==> src/rtl/neuron_step_scheduler.sv <==
// Time-multiplexes one shared Q3.12 neuron-update datapath across N_NEURONS neurons.
// Holds per-neuron v/w/current, sweeps neurons in index order, and emits threshold-crossing spikes.
module neuron_step_scheduler #(
    parameter int             N_NEURONS = 8,
    parameter int             IDX_W     = 3,
    parameter int             W         = 16,
    parameter logic [W-1:0]   V_INIT    = 16'hECE1,
    parameter logic [W-1:0]   W_INIT    = 16'hF600,
    parameter logic [W-1:0]   SPIKE_TH  = 16'h1000
) (
    input  logic             clk,
    input  logic             rst,
    input  logic             start,
    output logic             busy,
    output logic             done,
    output logic [15:0]      step_count,
    input  logic             cur_we,
    input  logic [IDX_W-1:0] cur_addr,
    input  logic [W-1:0]     cur_data,
    output logic             dp_req,
    output logic [IDX_W-1:0] dp_idx,
    output logic [W-1:0]     dp_v,
    output logic [W-1:0]     dp_w,
    output logic [W-1:0]     dp_i,
    input  logic             dp_ack,
    input  logic [W-1:0]     dp_v_next,
    input  logic [W-1:0]     dp_w_next,
    output logic             spk_valid,
    output logic [IDX_W-1:0] spk_idx,
    input  logic             spk_ready,
    input  logic [IDX_W-1:0] rd_idx,
    output logic [W-1:0]     rd_v,
    output logic [W-1:0]     rd_w
);

    // Handshakes: dp_req/dp_ack transfer when both are high at a rising edge, and the
    // operands are held stable until then; spk_valid/spk_ready likewise, with spk_idx held.
    typedef enum logic [2:0] {S_IDLE, S_ISSUE, S_WB, S_SPIKE, S_DONE} state_t;

    state_t           state_q, state_d;
    logic [IDX_W-1:0] idx_q, idx_d;
    logic [W-1:0]     v_mem_q [N_NEURONS];
    logic [W-1:0]     w_mem_q [N_NEURONS];
    logic [W-1:0]     i_mem_q [N_NEURONS];
    logic [W-1:0]     dp_v_q, dp_w_q, dp_i_q;
    logic [W-1:0]     vn_q, wn_q;
    logic [15:0]      step_q;

    logic load, capture, wb_en, last, spike;

    assign last  = (idx_q == IDX_W'(N_NEURONS - 1));
    // dp_v_q still holds the pre-update v of the neuron being written back.
    assign spike = ($signed(dp_v_q) < $signed(SPIKE_TH)) && ($signed(vn_q) >= $signed(SPIKE_TH));

    always_comb begin
        state_d = state_q;
        idx_d   = idx_q;
        load    = 1'b0;
        capture = 1'b0;
        wb_en   = 1'b0;
        case (state_q)
            S_IDLE: begin
                if (start) begin
                    state_d = S_ISSUE;
                    idx_d   = '0;
                    load    = 1'b1;
                end
            end
            S_ISSUE: begin
                if (dp_ack) begin
                    capture = 1'b1;
                    state_d = S_WB;
                end
            end
            S_WB: begin
                wb_en = 1'b1;
                if (spike) begin
                    state_d = S_SPIKE;
                end else if (last) begin
                    state_d = S_DONE;
                end else begin
                    state_d = S_ISSUE;
                    idx_d   = idx_q + IDX_W'(1);
                    load    = 1'b1;
                end
            end
            S_SPIKE: begin
                if (spk_ready) begin
                    if (last) begin
                        state_d = S_DONE;
                    end else begin
                        state_d = S_ISSUE;
                        idx_d   = idx_q + IDX_W'(1);
                        load    = 1'b1;
                    end
                end
            end
            S_DONE:  state_d = S_IDLE;
            default: state_d = S_IDLE;
        endcase
    end

    always_ff @(posedge clk or posedge rst) begin
        if (rst) begin
            state_q <= S_IDLE;
            idx_q   <= '0;
            dp_v_q  <= '0;
            dp_w_q  <= '0;
            dp_i_q  <= '0;
            vn_q    <= '0;
            wn_q    <= '0;
            step_q  <= '0;
        end else begin
            state_q <= state_d;
            idx_q   <= idx_d;
            if (load) begin
                dp_v_q <= v_mem_q[idx_d];
                dp_w_q <= w_mem_q[idx_d];
                dp_i_q <= i_mem_q[idx_d];
            end
            if (capture) begin
                vn_q <= dp_v_next;
                wn_q <= dp_w_next;
            end
            if (state_q == S_DONE) begin
                step_q <= step_q + 16'd1;
            end
        end
    end

    always_ff @(posedge clk or posedge rst) begin
        if (rst) begin
            for (int n = 0; n < N_NEURONS; n++) begin
                v_mem_q[n] <= V_INIT;
                w_mem_q[n] <= W_INIT;
                i_mem_q[n] <= '0;
            end
        end else begin
            if (wb_en) begin
                v_mem_q[idx_q] <= vn_q;
                w_mem_q[idx_q] <= wn_q;
            end
            if (cur_we && (int'(cur_addr) < N_NEURONS)) begin
                i_mem_q[cur_addr] <= cur_data;
            end
        end
    end

    assign busy       = (state_q == S_ISSUE) || (state_q == S_WB) || (state_q == S_SPIKE);
    assign done       = (state_q == S_DONE);
    assign step_count = step_q;
    assign dp_req     = (state_q == S_ISSUE);
    assign dp_idx     = idx_q;
    assign dp_v       = dp_v_q;
    assign dp_w       = dp_w_q;
    assign dp_i       = dp_i_q;
    assign spk_valid  = (state_q == S_SPIKE);
    assign spk_idx    = idx_q;
    assign rd_v       = (int'(rd_idx) < N_NEURONS) ? v_mem_q[rd_idx] : '0;
    assign rd_w       = (int'(rd_idx) < N_NEURONS) ? w_mem_q[rd_idx] : '0;

endmodule

==> config.mk <==
export PLATFORM = ihp-sg13g2
export DESIGN_NAME = neuron_step_scheduler
export DESIGN_NICKNAME = d
export VERILOG_FILES = /design/src/rtl/neuron_step_scheduler.sv
export SDC_FILE = /design/constraint.sdc
export NUM_CORES = 1
export LEC_CHECK = 0
export ABC_AREA = 1
export BUFFER_PORTS_ARGS = -buffer_cell sg13g2_buf_1
export CORE_MARGIN = 24
export CORE_UTILIZATION = 55
export DETAILED_ROUTE_END_ITERATION = 10
export PLACE_DENSITY = 0.86
export SLEW_MARGIN = 10
export SYNTH_ARGS = -nofsm -noshare
export SYNTH_HDL_FRONTEND = slang
export SYNTH_SLANG_ARGS = --single-unit
==> constraint.sdc <==
create_clock -name clk -period 28.4 [get_ports clk]
set_clock_uncertainty 0.2 [all_clocks]
set_input_delay 5.68 -clock clk [delete_from_list [all_inputs] [get_ports clk]]
set_output_delay 5.68 -clock clk [all_outputs]
set_load 0.05 [all_outputs]
==> flow_summary.json <==
{
  "grt_pass1_wl_um": 157000,
  "cts_resized": 0,
  "dp_hpwl_um": 75700,
  "violations": "max-fanout violations",
  "core_um2": 85400,
  "dieWidth_um": 342,
  "yosys.area.top_type": "dfrbpq_1",
  "required_ns": 22.52,
  "antenna_found_initial": 0,
  "n_antenna_cell": 0,
  "setup_viol": 0,
  "gp_congestion": 0.519,
  "crit_arrival_ns": 7.76,
  "drc": 0,
  "p_per_area_nw_per_um2": 51.9,
  "area_delta_synth_final_pct": 9.87,
  "endpoint_kind": "output port",
  "row_count": 77,
  "power_leakage_nw": 2400,
  "final.period_utilization": 0.480,
  "power_mw": 2.70,
  "final_cell_count_no_fill": 3562,
  "crit_fanout": 8,
  "min_path_type": "reg2reg",
  "layout_min_cycle_time_ns": 13.64,
  "critPathLaunchType": "input pin",
  "holdPathStages": 1,
  "r2r.worst_path.cells": 16,
  "clk_latency_ns": 0.32,
  "cts_buffers": 78,
  "cts.clk_slew.worst_paths_ns": 0.02,
  "cts.sinks": 486,
  "cap_violations": 0,
  "outcome": "finished, violations left",
  "cts_buffer_depth": 3,
  "grt_setup_unrepaired": "false",
  "synth_top_area_share": 0.502,
  "htree_levels": 4,
  "tapCellCount": 0,
  "routed-via-count": 23100,
  "drv_fanout": 1,
  "io_pins": 166,
  "tritoncts": "built",
  "fin_nets": 3620,
  "detail_route.wl_per_cell_um": 28.2,
  "grt_pass1_vias": 22500,
  "rrSetupSlack_ns": 25.20,
  "setup_total_negative_slack_ns": 0,
  "yosysSeqAreaShare": 0.502,
  "netlist_instances": 3154,
  "dp_cells": 3480,
  "grt_overflow": 0,
  "drive_gt1_frac": 0.0556,
  "timing_hold_violations_final": 0,
  "syn_area_um2": 47400,
  "ant_nets": 0,
  "start_util": 0.556,
  "post-cts-setup-buffers": 0,
  "final-max-slew-violation-count": 0,
  "die_y_um": 342,
  "drtPass1Iterations": 5,
  "synth_cell_types": 30,
  "via_per_inst": 6.50,
  "syn_nets": 3214,
  "tightest_slew_ns": 0.527,
  "grtUsageTotal": 0.110,
  "yosysWarnings": 1,
  "drt-total-wl_um": 100000,
  "portBuffers": 165,
  "critPathKind": "in2out",
  "ys_ff_latch": 486,
  "grt_max_degree": 17,
  "slew_headroom": 0.790,
  "ir_drop_v": 0.00248,
  "netlist_top_cells_area": "dfrbpq_1, nand2_1, o21ai_1",
  "holdBufCountCts": 0,
  "die-area_um2": 117000,
  "fmax_ghz": 0.0733,
  "syn_area_per_cell_um2": 15.0,
  "drtIter0Drc": 1527,
  "clockRootBuffer": "buf_16"
}
## where the power goes
group          switching [mW]  internal (mW)
Clock                   0.206          0.414
Sequential              0.101           1.23
Combinational           0.509          0.240
## cell usage after synthesis
| cell type | count |
|---|---|
| nor2_2 | 5 |
| inv_2 | 3 |
| inv_4 | 2 |
| xnor2_1 | 9 |
| buf_4 | 24 |
| nand2_1 | 919 |
| nor2_1 | 83 |
| xor2_1 | 4 |
| nand2b_2 | 15 |
| a21oi_1 | 201 |
| nand3_1 | 277 |
| dfrbpq_1 | 486 |
| a22oi_1 | 30 |
| nand2_2 | 84 |
| buf_8 | 40 |
| buf_2 | 22 |
| inv_1 | 126 |
| a21oi_2 | 2 |
| o21ai_1 | 493 |
| nand2b_1 | 48 |
| and2_1 | 1 |
| nand3b_1 | 45 |
| nor2b_1 | 6 |
| nor3_2 | 1 |
| mux2_1 | 31 |
| nor2b_2 | 3 |
| buf_16 | 13 |
| buf_1 | 177 |
| inv_8 | 1 |
| nor3_1 | 3 |
## state kept, by name (all words and copies together), names as in the netlist
name        flops
dp_i           16
dp_idx          3
dp_v           16
dp_w           16
i_mem_q       128
state_q         3
step_count     16
v_mem_q       128
vn_q           16
w_mem_q       128
wn_q           16
## worst max-delay path, cell delays in order
cell     delay, ns
buf_1         0.12
inv_1         0.17
buf_1         0.20
buf_1         0.20
buf_1         0.21
buf_1         0.21
buf_1         0.20
buf_1         0.19
o21ai_1       0.09
o21ai_1       0.11
mux2_1        0.14
buf_1         0.22
## final timing paths
path,startpoint,endpoint
setup / recovery,rd_idx[2],rd_w[1]
hold / removal,step_count[15],step_count[15]
setup reg to reg,state_q[0],dp_w[8]
hold reg to reg,step_count[15],step_count[15]
max in group asynchronous,rst,dp_v[3]
min in group asynchronous,rst,dp_w[1]
## cell type report
cell class,count,area (µm²)
clock buffers,81,3670
clock inverters,1,7.26
fillers,4372,33200
inverters,132,748
multi-input cells,2260,19500
flip-flops and latches,486,23800
repair buffers,602,4370
## cells in the final DEF, fill, tap and decap left out, drive strengths merged
master  count
nand2    1003
buf       683
o21ai     493
dfrbpq    486
nand3     277
a21oi     203
inv       133
nor2       88
nand2b     63
nand3b     45
mux2       31
a22oi      30
xnor2       9
nor2b       9
xor2        4
nor3        4
and2        1
## stage by stage
stage / setup WS [ns] / area (µm²) / hold WS [ns] / utilization
floorplan: 14.15 / 47400 / 0.0679 / -
global placement: 14.94 / 48500 / 0.0685 / 0.568
detailed placement: 14.83 / 48500 / 0.0800 / 0.568
CTS: 14.80 / 52100 / 0.0873 / 0.611
global route: 14.57 / 52100 / 0.0999 / 0.611
finish: 14.76 / 52100 / 0.0820 / 0.611
## cell families (layout without fill, tap and decap cells)
group,after synthesis,in the layout,share of synthesized area
compound gates,726,726,0.140
flops,486,486,0.502
simple gates,1490,1490,0.256
mux,31,31,0.0119
xor+xnor,13,13,0.00398
buf+inv,408,816,0.0867
## per-layer routing
| metal | GRT usage | wire length, µm | vias up |
|---|---|---|---|
| Metal5 | 0.000701 | 262 | - |
| Metal4 | 0.00363 | 5200 | 11 |
| Metal3 | 0.182 | 46600 | 899 |
| Metal2 | 0.263 | 48400 | 10700 |
| Metal1 | - | - | 11600 |
Note: power is estimated with default switching activity, not from simulation.
